## config.mk

```make
export PLATFORM = ihp-sg13g2
export DESIGN_NAME = uart_tx_feeder
export DESIGN_NICKNAME = d
export VERILOG_FILES = /design/src/rtl/uart_pkg.sv /design/src/rtl/uart_sync_fifo.sv /design/src/rtl/uart_tx_feeder.sv
export SDC_FILE = /design/constraint.sdc
export NUM_CORES = 1
export LEC_CHECK = 0
export ABC_AREA = 1
export BUFFER_PORTS_ARGS = -buffer_cell sg13g2_buf_2
export CORE_ASPECT_RATIO = 0.7
export CORE_MARGIN = 24
export CORE_UTILIZATION = 60
export CTS_CLUSTER_DIAMETER = 60
export CTS_CLUSTER_SIZE = 7
export DETAILED_ROUTE_END_ITERATION = 12
export PLACE_DENSITY_LB_ADDON = 0.08
export SYNTH_ARGS = -nofsm -noshare
export SYNTH_HDL_FRONTEND = slang
export SYNTH_SLANG_ARGS = --single-unit
```

## constraint.sdc

```tcl
create_clock -name clk -period 1.55 [get_ports clk]
set_input_delay 0.31 -clock clk [delete_from_list [all_inputs] [get_ports clk]]
set_output_delay 0.31 -clock clk [all_outputs]
set_load 0.02 [all_outputs]
```

## src/rtl/uart_pkg.sv

```systemverilog
// Shared types for the UART transmit feeder: FSM encoding and byte width.
// No logic; imported by the FIFO and the feeder.
// No flow control of its own.
package uart_pkg;

    localparam int DW = 8;

    localparam logic [1:0] ST_IDLE  = 2'd0;
    localparam logic [1:0] ST_WRITE = 2'd1;
    localparam logic [1:0] ST_DRAIN = 2'd2;

    typedef enum logic [1:0] {
        IDLE  = ST_IDLE,
        WRITE = ST_WRITE,
        DRAIN = ST_DRAIN
    } state_t;

endpackage

```

## src/rtl/uart_sync_fifo.sv

```systemverilog
// Synchronous byte FIFO with combinational head read and an occupancy counter.
// Latency: a push is visible on dout/level one cycle later; pop takes effect at the edge.
// Backpressure: a push into a full FIFO is dropped (overflow pulses) unless a pop frees a slot that cycle.
module uart_sync_fifo
    import uart_pkg::*;
#(
    parameter int DEPTH = 16,
    parameter int AW    = 4
) (
    input  logic          clk,
    input  logic          rst,
    input  logic          push,
    input  logic [DW-1:0] din,
    input  logic          pop,
    output logic [DW-1:0] dout,
    output logic          full,
    output logic          empty,
    output logic [AW:0]   level,
    output logic          overflow
);

    localparam logic [AW:0] FULL_LVL = (AW+1)'(DEPTH);

    logic [DW-1:0] mem [DEPTH];
    logic [AW-1:0] wr_ptr;
    logic [AW-1:0] rd_ptr;
    logic [AW:0]   level_q;
    logic          overflow_q;
    logic          pop_ok;
    logic          push_ok;

    assign full    = (level_q == FULL_LVL);
    assign empty   = (level_q == '0);
    assign level   = level_q;
    assign overflow = overflow_q;
    assign dout    = mem[rd_ptr];

    // A pop in the same cycle frees the slot a full-FIFO push needs.
    assign pop_ok  = pop && !empty;
    assign push_ok = push && (!full || pop_ok);

    always_ff @(posedge clk) begin
        if (rst) begin
            wr_ptr     <= '0;
            rd_ptr     <= '0;
            level_q    <= '0;
            overflow_q <= 1'b0;
        end else begin
            if (push_ok) wr_ptr <= wr_ptr + 1'b1;
            if (pop_ok)  rd_ptr <= rd_ptr + 1'b1;
            case ({push_ok, pop_ok})
                2'b10:   level_q <= level_q + 1'b1;
                2'b01:   level_q <= level_q - 1'b1;
                default: level_q <= level_q;
            endcase
            overflow_q <= push && !push_ok;
        end
    end

    always_ff @(posedge clk) begin
        if (push_ok) mem[wr_ptr] <= din;
    end

endmodule

```

## src/rtl/uart_tx_feeder.sv

```systemverilog
// Buffers host bytes and launches them into the UART transmitter one at a time, paced by tx busy.
// Latency: push at edge E launches (uart_wr_o high) after E+1 when idle; back-to-back with no gap.
// Backpressure: host is never stalled; pushes into a full buffer are dropped with overflow_o.
module uart_tx_feeder
    import uart_pkg::*;
#(
    parameter int DEPTH        = 16,
    parameter int AW           = 4,
    parameter int BUSY_TIMEOUT = 8
) (
    input  logic          clk,
    input  logic          rst,
    input  logic          push_i,
    input  logic [DW-1:0] push_dat_i,
    output logic          full_o,
    output logic          empty_o,
    output logic [AW:0]   level_o,
    output logic          overflow_o,
    output logic          timeout_o,
    output logic          uart_wr_o,
    output logic [DW-1:0] uart_dat_o,
    input  logic          uart_busy_i
);

    localparam int          CW      = $clog2(BUSY_TIMEOUT + 1);
    localparam logic [CW-1:0] TO_LAST = CW'(BUSY_TIMEOUT - 1);

    state_t        state_q;
    state_t        state_d;
    logic [CW-1:0] wait_q;
    logic [CW-1:0] wait_d;
    logic          pop;
    logic          timeout_d;
    logic          timeout_q;
    logic          wr_q;
    logic [DW-1:0] dat_q;
    logic [DW-1:0] fifo_head;
    logic          fifo_empty;

    uart_sync_fifo #(
        .DEPTH(DEPTH),
        .AW   (AW)
    ) u_fifo (
        .clk     (clk),
        .rst     (rst),
        .push    (push_i),
        .din     (push_dat_i),
        .pop     (pop),
        .dout    (fifo_head),
        .full    (full_o),
        .empty   (fifo_empty),
        .level   (level_o),
        .overflow(overflow_o)
    );

    assign empty_o    = fifo_empty;
    assign timeout_o  = timeout_q;
    assign uart_wr_o  = wr_q;
    assign uart_dat_o = dat_q;

    always_comb begin
        state_d   = state_q;
        wait_d    = wait_q;
        pop       = 1'b0;
        timeout_d = 1'b0;
        case (state_q)
            IDLE: begin
                if (!fifo_empty) begin
                    pop     = 1'b1;
                    wait_d  = '0;
                    state_d = WRITE;
                end
            end
            WRITE: begin
                if (uart_busy_i) begin
                    wait_d  = '0;
                    state_d = DRAIN;
                end else if (wait_q == TO_LAST) begin
                    // Transmitter never took the byte: give up on it.
                    wait_d    = '0;
                    timeout_d = 1'b1;
                    state_d   = IDLE;
                end else begin
                    wait_d = wait_q + 1'b1;
                end
            end
            DRAIN: begin
                if (!uart_busy_i) begin
                    if (!fifo_empty) begin
                        pop     = 1'b1;
                        wait_d  = '0;
                        state_d = WRITE;
                    end else begin
                        state_d = IDLE;
                    end
                end
            end
            default: state_d = IDLE;
        endcase
    end

    always_ff @(posedge clk) begin
        if (rst) begin
            state_q   <= IDLE;
            wait_q    <= '0;
            timeout_q <= 1'b0;
            wr_q      <= 1'b0;
            dat_q     <= '0;
        end else begin
            state_q   <= state_d;
            wait_q    <= wait_d;
            timeout_q <= timeout_d;
            wr_q      <= (state_d == WRITE);
            if (pop) dat_q <= fifo_head;
        end
    end

endmodule

```

# Word level (Yosys, flattened, before mapping)
# Memories as Yosys holds them, arrays and structs flattened. A register that Yosys moved wholly into a read port is not among the register bits.
# Cells that the tools add are included.
# word_totals
inputBits,12
register_bits,22
mem_bits_rw,128
mem_count,1
out_inout_bits,18
word_cells,54
# memory_table
memory,words,width,rd,rd_ports_with_merged_regs,write_ports,line,source
u_fifo.mem,16,8,1,1,1,uart_sync_fifo.sv:24,logic [DW-1:0] mem [DEPTH];
# op_classes
addsub,5
bitwise_logic,1
n_reduce_logical,13
eq_ne,8
mux,18
# op_table
operator,n
4-bit two-way mux,4
4-bit by 1-bit adder with 4-bit output (second input constant),3
4-bit case mux with 3 select lines,1
5-bit case mux with 2 select lines,1
2-bit two-way mux,4
2-bit by 1-bit == test with 1-bit output (second input constant),3
1-bit two-way mux,6
2-bit case mux with 3 select lines,1
5-bit by 1-bit adder with 5-bit output (second input constant),1
5-bit == test (second input constant),1
5-bit zero test,1
5-bit by 1-bit subtractor with 5-bit output (second input constant),1
2-bit == test (second input constant),2
4-bit by 3-bit == test with 1-bit output (second input constant),1
1-bit logical AND,3
1-bit zero test,3
3-bit nonzero test,1
3-bit OR reduction,1
2-bit zero test,1
2-bit inequality test (second input constant),1
1-bit case mux with 2 select lines,1
2-bit AND reduction,1
2-bit nonzero test,1
1-bit logical OR,1
1-bit NOT,1

# Depth between registers and ports, before layout
# Gate-level depths: netlist of the first run.
# depth
ltp_word,9
ltp_mapped,12
ltp_nobuf,11

# Cells and area by module
# From an unflattened synthesis of the first run, not the netlist that was laid out.
# hier_totals
hier_cells,900
area_unflattened_um2,14001.6
# by_module_without_submodules
module,n_inst,cells_per_inst,area_per_inst_um2
uart_sync_fifo,1,820,12720.7
uart_tx_feeder,1,80,1281.0

# Least setup slack after synthesis of the first run
# OpenSTA, ideal clock, no wires.
# synth_path
path_type,flip-flop to flip-flop
start,"register u_fifo.level_q[0], in the netlist u_fifo.level[0]"
end,"register u_fifo.level_q[4], in the netlist u_fifo.level[4]"
arrival_time_ns,1.133
path_stages_with_launch,12
synth_period_minus_slack_ns,1.253
slack_ns,0.297
setup_time_ns,0.120
path_buffers,1
required_time_ns,1.430
path_cell_list,dfrbpq_1 -> nor2_2 -> nand3_1 -> nand3_1 -> buf_8 -> xnor2_1 -> nor2b_2 -> nor2b_1 -> nor2b_2 -> nand2_2 -> nand2_2 -> nor2b_2
# synth_via
elab_chain_cells,9
word_cells_on_any_way,16
# synth_lines
item,line,source
start: declaration,uart_sync_fifo.sv:27,logic [AW:0] level_q;
start signal: assignment,uart_sync_fifo.sv:52,2'b10: level_q <= level_q + 1'b1;
start signal: assignment,uart_sync_fifo.sv:53,2'b01: level_q <= level_q - 1'b1;
start signal: assignment,uart_sync_fifo.sv:54,default: level_q <= level_q;
5-bit zero test,uart_sync_fifo.sv:33,assign empty = (level_q == '0);
1-bit two-way mux,"uart_tx_feeder.sv:68, uart_tx_feeder.sv:89",
1-bit two-way mux,uart_tx_feeder.sv:88,if (!uart_busy_i) begin
1-bit case mux with 2 select lines,uart_tx_feeder.sv:66,case (state_q)
1-bit logical AND,uart_sync_fifo.sv:39,assign pop_ok = pop && !empty;
1-bit logical OR,uart_sync_fifo.sv:40,assign push_ok = push && (!full || pop_ok);
1-bit logical AND,uart_sync_fifo.sv:40,
2-bit by 1-bit == test with 1-bit output / 2-bit == test (equally long branches),uart_sync_fifo.sv:51,"case ({push_ok, pop_ok})"
5-bit case mux with 2 select lines / 2-bit nonzero test (equally long branches),n/a,
# Several ways; a longest one is shown, not always the timed one.
# A chain may end at the register's enable or synchronous reset.

# Worst setup path after layout of the first run
# layout_path
start,"register u_fifo.level_q[2], in the netlist u_fifo.level[2]"
end,"register u_fifo.level_q[4], in the netlist u_fifo.level[4]"
# The elaborated chain is that of the path after synthesis.

==> results of run 1 <==
==> state kept, by name (all words and copies together), names as in the netlist <==
register and count:
u_fifo.wr_ptr 4, wait_q 4, state_q 2, u_fifo.level 5, uart_dat_o 8, u_fifo.overflow 1
u_fifo.rd_ptr 4, u_fifo.mem 128, timeout_o 1
==> metrics by stage <==
| stage | setup WS (ns) | power [W] | instance area, um^2 |
|---|---|---|---|
| after floorplan | 0.297 | 0.00797 | 14800 |
| after global placement | 0.0760 | 0.00872 | 15200 |
| after detailed placement | -0.000769 | 0.00884 | 15200 |
| after CTS | 0.0331 | 0.0133 | 16700 |
| after global routing | 0.00393 | 0.0138 | 16700 |
| final | 0.0809 | 0.0133 | 16700 |
==> cell usage after synthesis <==
cell | n | area (um^2)
and2_1 | 4 | 36.3
and3_1 | 1 | 12.7
nand2b_1 | 38 | 345
dfrbpq_1 | 157 | 7690
nor2b_2 | 4 | 50.8
nand3_1 | 64 | 581
tiehi | 1 | 7.26
buf_8 | 17 | 401
inv_2 | 2 | 14.5
nor3_1 | 10 | 90.7
nor2_1 | 33 | 240
nor2_2 | 5 | 54.4
nand2_1 | 162 | 1180
buf_1 | 29 | 210
xor2_1 | 1 | 14.5
buf_2 | 19 | 172
xnor2_1 | 2 | 29.0
inv_1 | 33 | 180
o21ai_1 | 165 | 1500
a22oi_1 | 8 | 86.8
a21o_1 | 1 | 12.7
buf_4 | 1 | 14.5
a221oi_1 | 15 | 218
nor2b_1 | 5 | 45.4
a21oi_1 | 41 | 372
a21oi_2 | 2 | 29.0
nand2_2 | 5 | 54.4
==> metal layers <==
layer,part of all wire (%),wire (um)
Metal5,0.25,71
Metal4,3.2,928
Metal3,46,13300
Metal2,51,14600
==> path summary, 6_finish.rpt <==
check | endpoint | depth (start not counted)
setup / recovery | u_fifo.level[4] | 11
hold reg to reg | u_fifo.mem[8][0] | 2
setup reg to reg | u_fifo.level[4] | 11
hold / removal | u_fifo.overflow | 2
==> worst register-to-register path, stage delays in order, from the launching register on <==
cell and delay [ns]:
dfrbpq_1 0.23, nor2_2 0.11, nand3_1 0.15, nand3_1 0.09, buf_2 0.14, xnor2_1 0.13
nor2b_2 0.15, nor2b_1 0.05, nor2b_2 0.08, nand2_2 0.06, nand2_2 0.04, nor2b_2 0.10
==> cells by family after synthesis <==
group                     after synthesis  share of synthesized area [%]
AOI/OAI and AO/OA                     232                           16.2
buffers and inverters                 101                           7.28
and+or+nand+nor                       331                           19.7
other                                   1                         0.0532
DFF                                   157                           56.4
xor gates and xnor gates                3                          0.319
==> what timing repair did <==
item                                    in CTS  in global routing
endpoints found under the setup margin       0                 25
setup buffers                                0                  2
resized for setup                            0                  7
==> layout make-up <==
type,count,area (um^2)
clock inverter,3,16.3
fill,913,5050
clock buffer,49,1500
tie,157,1140
sequential,157,7690
inverter,35,196
timing repair buffer,139,1220
multi-input combinational,566,4950
==> report_power, final <==
group	internal [W]	switching, W
combinational	0.000855	0.00157
sequential	0.00623	0.000231
clock	0.00306	0.00139
total	0.0101	0.00319
==> results.ini, run 1 <==
[clock_tree]
cts_tree=built
postCtsHoldBufs=0
cts_buffer_depth=3
cts_max_level=5
cts_root_buf=buf_8
cts.sinks=157
numCtsBuffers=49
clk_pin_slew_worst_paths_ns=0.03
clock_latency_ns=0.37

[grt]
grt_pass1_wl_um=45000
gr-usage-metal2_pct=23.4
gr-max-usage-layer=Metal2
grt_use_total_pct=9.79
gr-usage-metal3_pct=16.1
grt_max_degree=17
grt_pass1_vias=6530
antenna_found_initial=0
grt_remaining_overflow=0
use_metal4_pct=0.447

[timing]
setup_viol=0
fin_setup_tns_ns=0
hold_viol=0
fin_crit_ns=1.47
fmax_mhz=681
slew_violations=0
worstMarginPinSlew_ns=0.309
drv_fanout=1
rsz0062_at_grt=false
timing.slew.headroom_pct=87.7
fin_worst_skew_ns=0.0111
fin_crit_sh_pct=94.8
fin_hold_ws_ns=0.114

[drt]
drt_iter0_markers=341
ant_nets=0
wl_um=28900
drc=0
routedWlPerCell_um=26.1
via_per_inst=5.89
num_vias=6516
first_pass_iters=4

[setup_path]
crit_type=flip-flop to flip-flop
worstPathArrival_ns=1.71
critPathLaunch=u_fifo.level[2]
critical_path_peak_fanout=7
crit_top_cell=nor2b_2
crit_path_start_kind=flip-flop
path_buf_inv=1
rrSetupSlack_ns=0.08
path_cells=nor2_2, nand3_1, nand3_1, buf_2, xnor2_1, nor2b_2, nor2b_1, nor2b_2, nand2_2, nand2_2, nor2b_2
crit_slowest_cell=dfrbpq_1
cp_top_family=simple AND/OR/NAND/NOR gates
end_kind=flip-flop
worstPathRequired_ns=1.79
max_stage_delay_ns=0.23
r2r-start=u_fifo.level[2]

[synthesis]
ys_types=27
syn-cell-area_um2=13600
ys_ff_latch=157
synth_warnings=1
avgSynthCellArea_um2=16.5
ys_seq_area_share_pct=56.4
syn_inst=825

[min_path]
hold_path_class=primary input to flip-flop
min-delay-start=push_i

[die]
core_um2=21800
initial_core_util_pct=62.6
fp.dieH_um=174
num_rows=32
io_pins=30
die_area_um2=39700
dieWidth_um=228
tapCellCount=0

[final_layout]
layout_commonest_cell=o21ai_1
diodes=0
nNetsFinal=1117
syn_to_final_growth_pct=22.6
fin_cells=1106
drive_gt1_share_pct=12.0
final_cell_mix=o21ai_1, nand2_1, tiehi
final_core_util_pct=76.8

[power]
power.density_nw_per_um2=797
ir_drop_mv=22.1
p_leak_nw=429

[run_status]
status=finished with violations
violations=fanout limit

[place]
dp.final_hpwl_um=22100
placed_cells_incl_taps=1052
gp_congestion=0.485
port_buffers=29

[run]
cap_violations=0

(Power assumes the default switching activity.)
==> run 2: changes to the inputs <==
--- a/config.mk
+++ b/config.mk
@@ -9,11 +9,12 @@
 export BUFFER_PORTS_ARGS = -buffer_cell sg13g2_buf_2
 export CORE_ASPECT_RATIO = 0.7
 export CORE_MARGIN = 24
-export CORE_UTILIZATION = 60
+export CORE_UTILIZATION = 50
 export CTS_CLUSTER_DIAMETER = 60
 export CTS_CLUSTER_SIZE = 7
 export DETAILED_ROUTE_END_ITERATION = 12
 export PLACE_DENSITY_LB_ADDON = 0.08
+export SLEW_MARGIN = 30
 export SYNTH_ARGS = -nofsm -noshare
 export SYNTH_HDL_FRONTEND = slang
 export SYNTH_SLANG_ARGS = --single-unit
==> run 2 against run 1 <==
The run still ends with fanout limit unresolved. Non-clock buffer count down 7. Global-route usage decreased by 1.7 points. Clock skew down 0.0060 ns.
==> results.ini, run 2 (same netlist as run 1, synthesis figures left out) <==
[run_status]
status=finished with violations
violations=fanout limit

[grt]
antenna_found_initial=0
grt_pass1_wl_um=43000
grt_remaining_overflow=0
grt_pass1_vias=6503
grt_max_degree=17
grt_use_total_pct=8.07

[final_layout]
layout_commonest_cell=o21ai_1
nNetsFinal=1110
multi_input_area_um2=4950
drive_gt1_share_pct=12.1
diodes=0
final_cell_mix=o21ai_1, nand2_1, dfrbpq_1, tiehi, buf_1
fillers=1339
largest_reg_flops=128
max_flop_register=u_fifo.mem
regArea_um2=7690
syn_to_final_growth_pct=22.5

[timing]
fmax_mhz=695
fin_crit_ns=1.44
hold_viol=0
timing.slew.headroom_pct=86.7
drv_fanout=1
fin_worst_skew_ns=0.00514
fin_hold_ws_ns=0.112
slew_violations=0
setup_viol=0
worstMarginPinSlew_ns=0.334
fin_setup_tns_ns=0
fin_crit_sh_pct=92.8

[clock_tree]
cts_tree=built
clk_pin_slew_worst_paths_ns=0.03
clock_latency_ns=0.37
numCtsBuffers=49
cts_root_buf=buf_8
cts.sinks=157
cts_buffer_depth=3
cts_max_level=5
postCtsHoldBufs=0

[die]
initial_core_util_pct=52.2
tapCellCount=0
die_area_um2=45700
num_rows=35
fp.dieH_um=186
io_pins=30
core_um2=26100
dieWidth_um=245

[drt]
drc=0
routedWlPerCell_um=25.1
dr_wl_metal3_um=13000
ant_nets=0
via_per_inst=5.75
wl_um=27500
wl_metal4_um=550
first_pass_iters=5
drt_iter0_markers=371
top_layer=Metal5
num_vias=6318
routedLengthmetal2_um=13900

[min_path]
hold_path_class=primary input to flip-flop

[setup_path]
critical_path_peak_fanout=8
worstPathRequired_ns=1.77
crit_path_start_kind=flip-flop
worstPathArrival_ns=1.66
end_kind=flip-flop
crit_type=flip-flop to flip-flop

[power]
p_leak_nw=685
power.density_nw_per_um2=794
ir_drop_mv=30.3

[run]
cap_violations=0

[place]
gp_congestion=0.477
dp.final_hpwl_um=21100
port_buffers=29

-- run 2: critical path, cell delays in order (launching register included) --
cell	delay (ns)
dfrbpq_1	0.26
nor2_2	0.09
nand2_1	0.09
nor3_2	0.06
nor2_2	0.07
inv_2	0.06
nor2_2	0.17
nand3_1	0.25
buf_4	0.16
o21ai_1	0.11
-- run 2: power by group --
group          switching [W]  internal [W]  total [W]
Combinational        0.00147      0.000896    0.00237
Sequential          0.000233       0.00623    0.00646
Clock                0.00137       0.00306    0.00443
Total                0.00307        0.0102     0.0133
-- run 2: path summary, 6_finish.rpt --
| path | depth (start not counted) | slack [ns] | endpoint | startpoint |
|---|---|---|---|---|
| setup / recovery | 9 | 0.11 | u_fifo.mem[9][5] | u_fifo.level[0] |
| hold / removal | 2 | 0.11 | u_fifo.overflow | push_i |
| setup reg to reg | 9 | 0.11 | u_fifo.mem[9][5] | u_fifo.level[0] |
| hold reg to reg | 2 | 0.28 | wait_q[3] | wait_q[3] |
-- run 2: repair_timing --
item / 4_1_cts / 5_1_grt
gates resized for setup: 0 / 4
setup endpoints to repair: 0 / 25
setup buffers: 0 / 1
-- run 2: layer usage --
layer	GRT usage, %	vias up
Metal5	0	-
Metal3	14.0	132
Metal4	0	2
Metal2	18.8	2893
Metal1	-	3291
-- run 2: cell type report --
cell class	instances	area share [%]
clock buffers	49	9.00
clock inverters	3	0.0978
inverters	35	1.17
multi-input cells	566	29.6
flip-flops and latches	157	46.0
tie cells	157	6.82
repair buffers	132	7.21
-- run 2: metrics by stage --
step / cell area, um^2 / instances / setup WS, ns / util [%] / total power [W]
after floorplan: 14800 / 981 / 0.297 / - / 0.00797
after global placement: 15200 / 1046 / 0.0830 / 58.1 / 0.00877
after detailed placement: 15200 / 1046 / 0.0247 / 58.1 / 0.00883
after CTS: 16700 / 1098 / 0.110 / 63.9 / 0.0133
after global routing: 16700 / 1099 / -0.00560 / 64.0 / 0.0138
final: 16700 / 1099 / 0.112 / 64.0 / 0.0133
==> run 3: changes to the inputs <==
==> constraint.sdc (replaced) <==
create_clock -name clk -period 1.5 [get_ports clk]
set_input_delay 0.3 -clock clk [delete_from_list [all_inputs] [get_ports clk]]
set_output_delay 0.3 -clock clk [all_outputs]
set_load 0.02 [all_outputs]
==> run 3 against run 2 <==
The flow still finishes with violations (fanout limit). Critical endpoint is now u_fifo.mem[7][7]. Worst setup slack improved by 0.014 ns. Critical path type unchanged. Clock skew up 0.0012 ns. Critical path depth did not move. Count of clock-buffer cells in the layout unchanged.
==> results.ini, run 3 (same netlist as run 1, synthesis figures left out) <==
[setup_path]
rrSetupSlack_ns=0.13
crit_top_cell=nor2_2
reg2reg_depth=9
critPathLaunch=u_fifo.level[3]
end_kind=flip-flop
worstPathArrival_ns=1.61
r2r-start=u_fifo.level[3]
path_cells=nor2_2, nand2_1, nor3_2, nor2_2, inv_2, nor2b_2, nand3_1, buf_2, o21ai_1
max_stage_delay_ns=0.24
critPathCapture=u_fifo.mem[7][7]
reg2reg_to=u_fifo.mem[7][7]
crit_type=flip-flop to flip-flop
crit_slowest_cell=dfrbpq_1
critical_path_peak_fanout=8
crit_path_start_kind=flip-flop
worstPathRequired_ns=1.73

[die]
dieWidth_um=245
fp.dieH_um=186
die_area_um2=45700
io_pins=30
num_rows=35
tapCellCount=0
initial_core_util_pct=52.2
core_um2=26100

[final_layout]
max_flop_register=u_fifo.mem
layout_commonest_cell=o21ai_1
final_cell_mix=o21ai_1, nand2_1, tiehi
nNetsFinal=1114
diodes=0
syn_to_final_growth_pct=22.3
fillers=1335
drive_gt1_share_pct=11.7
largest_reg_flops=128

[drt]
wl_metal4_um=598
first_pass_iters=4
routedLengthmetal2_um=13600
drc=0
dr_wl_metal3_um=13200
via_per_inst=5.71
routedWlPerCell_um=24.9
ant_nets=0
wl_um=27400
num_vias=6295
drt_iter0_markers=319

[timing]
fin_worst_skew_ns=0.00632
drv_fanout=1
setup_viol=0
rsz0062_at_grt=false
timing.slew.headroom_pct=89.4
fmax_mhz=728
setup_slack_ns=0.126
worstMarginPinSlew_ns=0.266
fin_crit_sh_pct=91.6
fin_crit_ns=1.37
fin_setup_tns_ns=0
hold_viol=0
slew_violations=0

[power]
p_leak_nw=684
power.density_nw_per_um2=821
ir_drop_mv=15.9

[clock_tree]
clk_pin_slew_worst_paths_ns=0.03
cts.sinks=157
cts_tree=built
numCtsBuffers=49
cts_root_buf=buf_8
clock_latency_ns=0.37
cts_buffer_depth=3
cts_max_level=5
postCtsSetupRepairBufs=0

[place]
port_buffers=29
dp_slack_ns=-0.0312
gp_congestion=0.478
dp.final_hpwl_um=21000

[grt]
grt_max_degree=17
grt_use_total_pct=8.06
grt_pass1_vias=6539
antenna_found_initial=0
grt_pass1_wl_um=42900
grt_remaining_overflow=0

[min_path]
min-delay-start=push_i
hold_path_class=primary input to flip-flop

[run_status]
violations=fanout limit
status=finished with violations

[run]
cap_violations=0

run 3: repair_timing:
action                                  4_1_cts  5_1_grt
hold buffers                                  0        0
pin swaps                                     0        0
gates resized for setup                       1        7
endpoints found under the setup margin        2       17
run 3: cell type report:
type | count | area, um^2 | share of cell area, %
sequential | 157 | 7690 | 46.1
timing repair buffer | 136 | 1170 | 7.04
tie | 157 | 1140 | 6.83
clock buffer | 49 | 1500 | 9.02
inverter | 35 | 194 | 1.16
multi-input combinational | 566 | 4950 | 29.7
clock inverter | 3 | 16.3 | 0.0979
run 3: per-layer routing:
layer   vias up  track usage [%]  part of all wire, %
Metal3      138             14.1                   48
Metal1     3283                -                    -
Metal2     2874             18.6                   50
Metal4        0           0.0292                  2.2
Metal5        -                0                    0
run 3: worst min path at each step:
stage | end | slack [ns] | cells after the start
5_1_grt | u_fifo.overflow | 0.07 | 2
3_3_place_gp | wait_q[3] | 0.27 | 2
3_5_place_dp | u_fifo.mem[12][1] | 0.28 | 2
4_1_cts | u_fifo.overflow | 0.07 | 2
2_1_floorplan | wait_q[3] | 0.26 | 2
6_report | u_fifo.overflow | 0.09 | 2
run 3: worst max-delay path, delay by kind of cell (launching register included):
kind	cells	cell delay [ns]
simple gates	6	0.63
buf+inv	2	0.26
flops	1	0.24
compound gates	1	0.11
run 3: report_power, final:
| part | switching [W] | internal [W] |
|---|---|---|
| combinational | 0.00155 | 0.000899 |
| clock | 0.00141 | 0.00317 |
| sequential | 0.000228 | 0.00644 |
| total | 0.00318 | 0.0105 |
run 3: stage by stage:
stage	hold WS (ns)	cell area [um^2]	util (%)	std cells	power (W)
3_3_place_gp	0.274	15100	58.0	1051	0.00905
5_1_grt	0.0665	16700	63.9	1103	0.0142
2_1_floorplan	0.259	14800	-	981	0.00824
6_report	0.0934	16700	63.9	1103	0.0137
4_1_cts	0.0704	16700	63.8	1103	0.0137
3_5_place_dp	0.280	15100	58.0	1051	0.00912
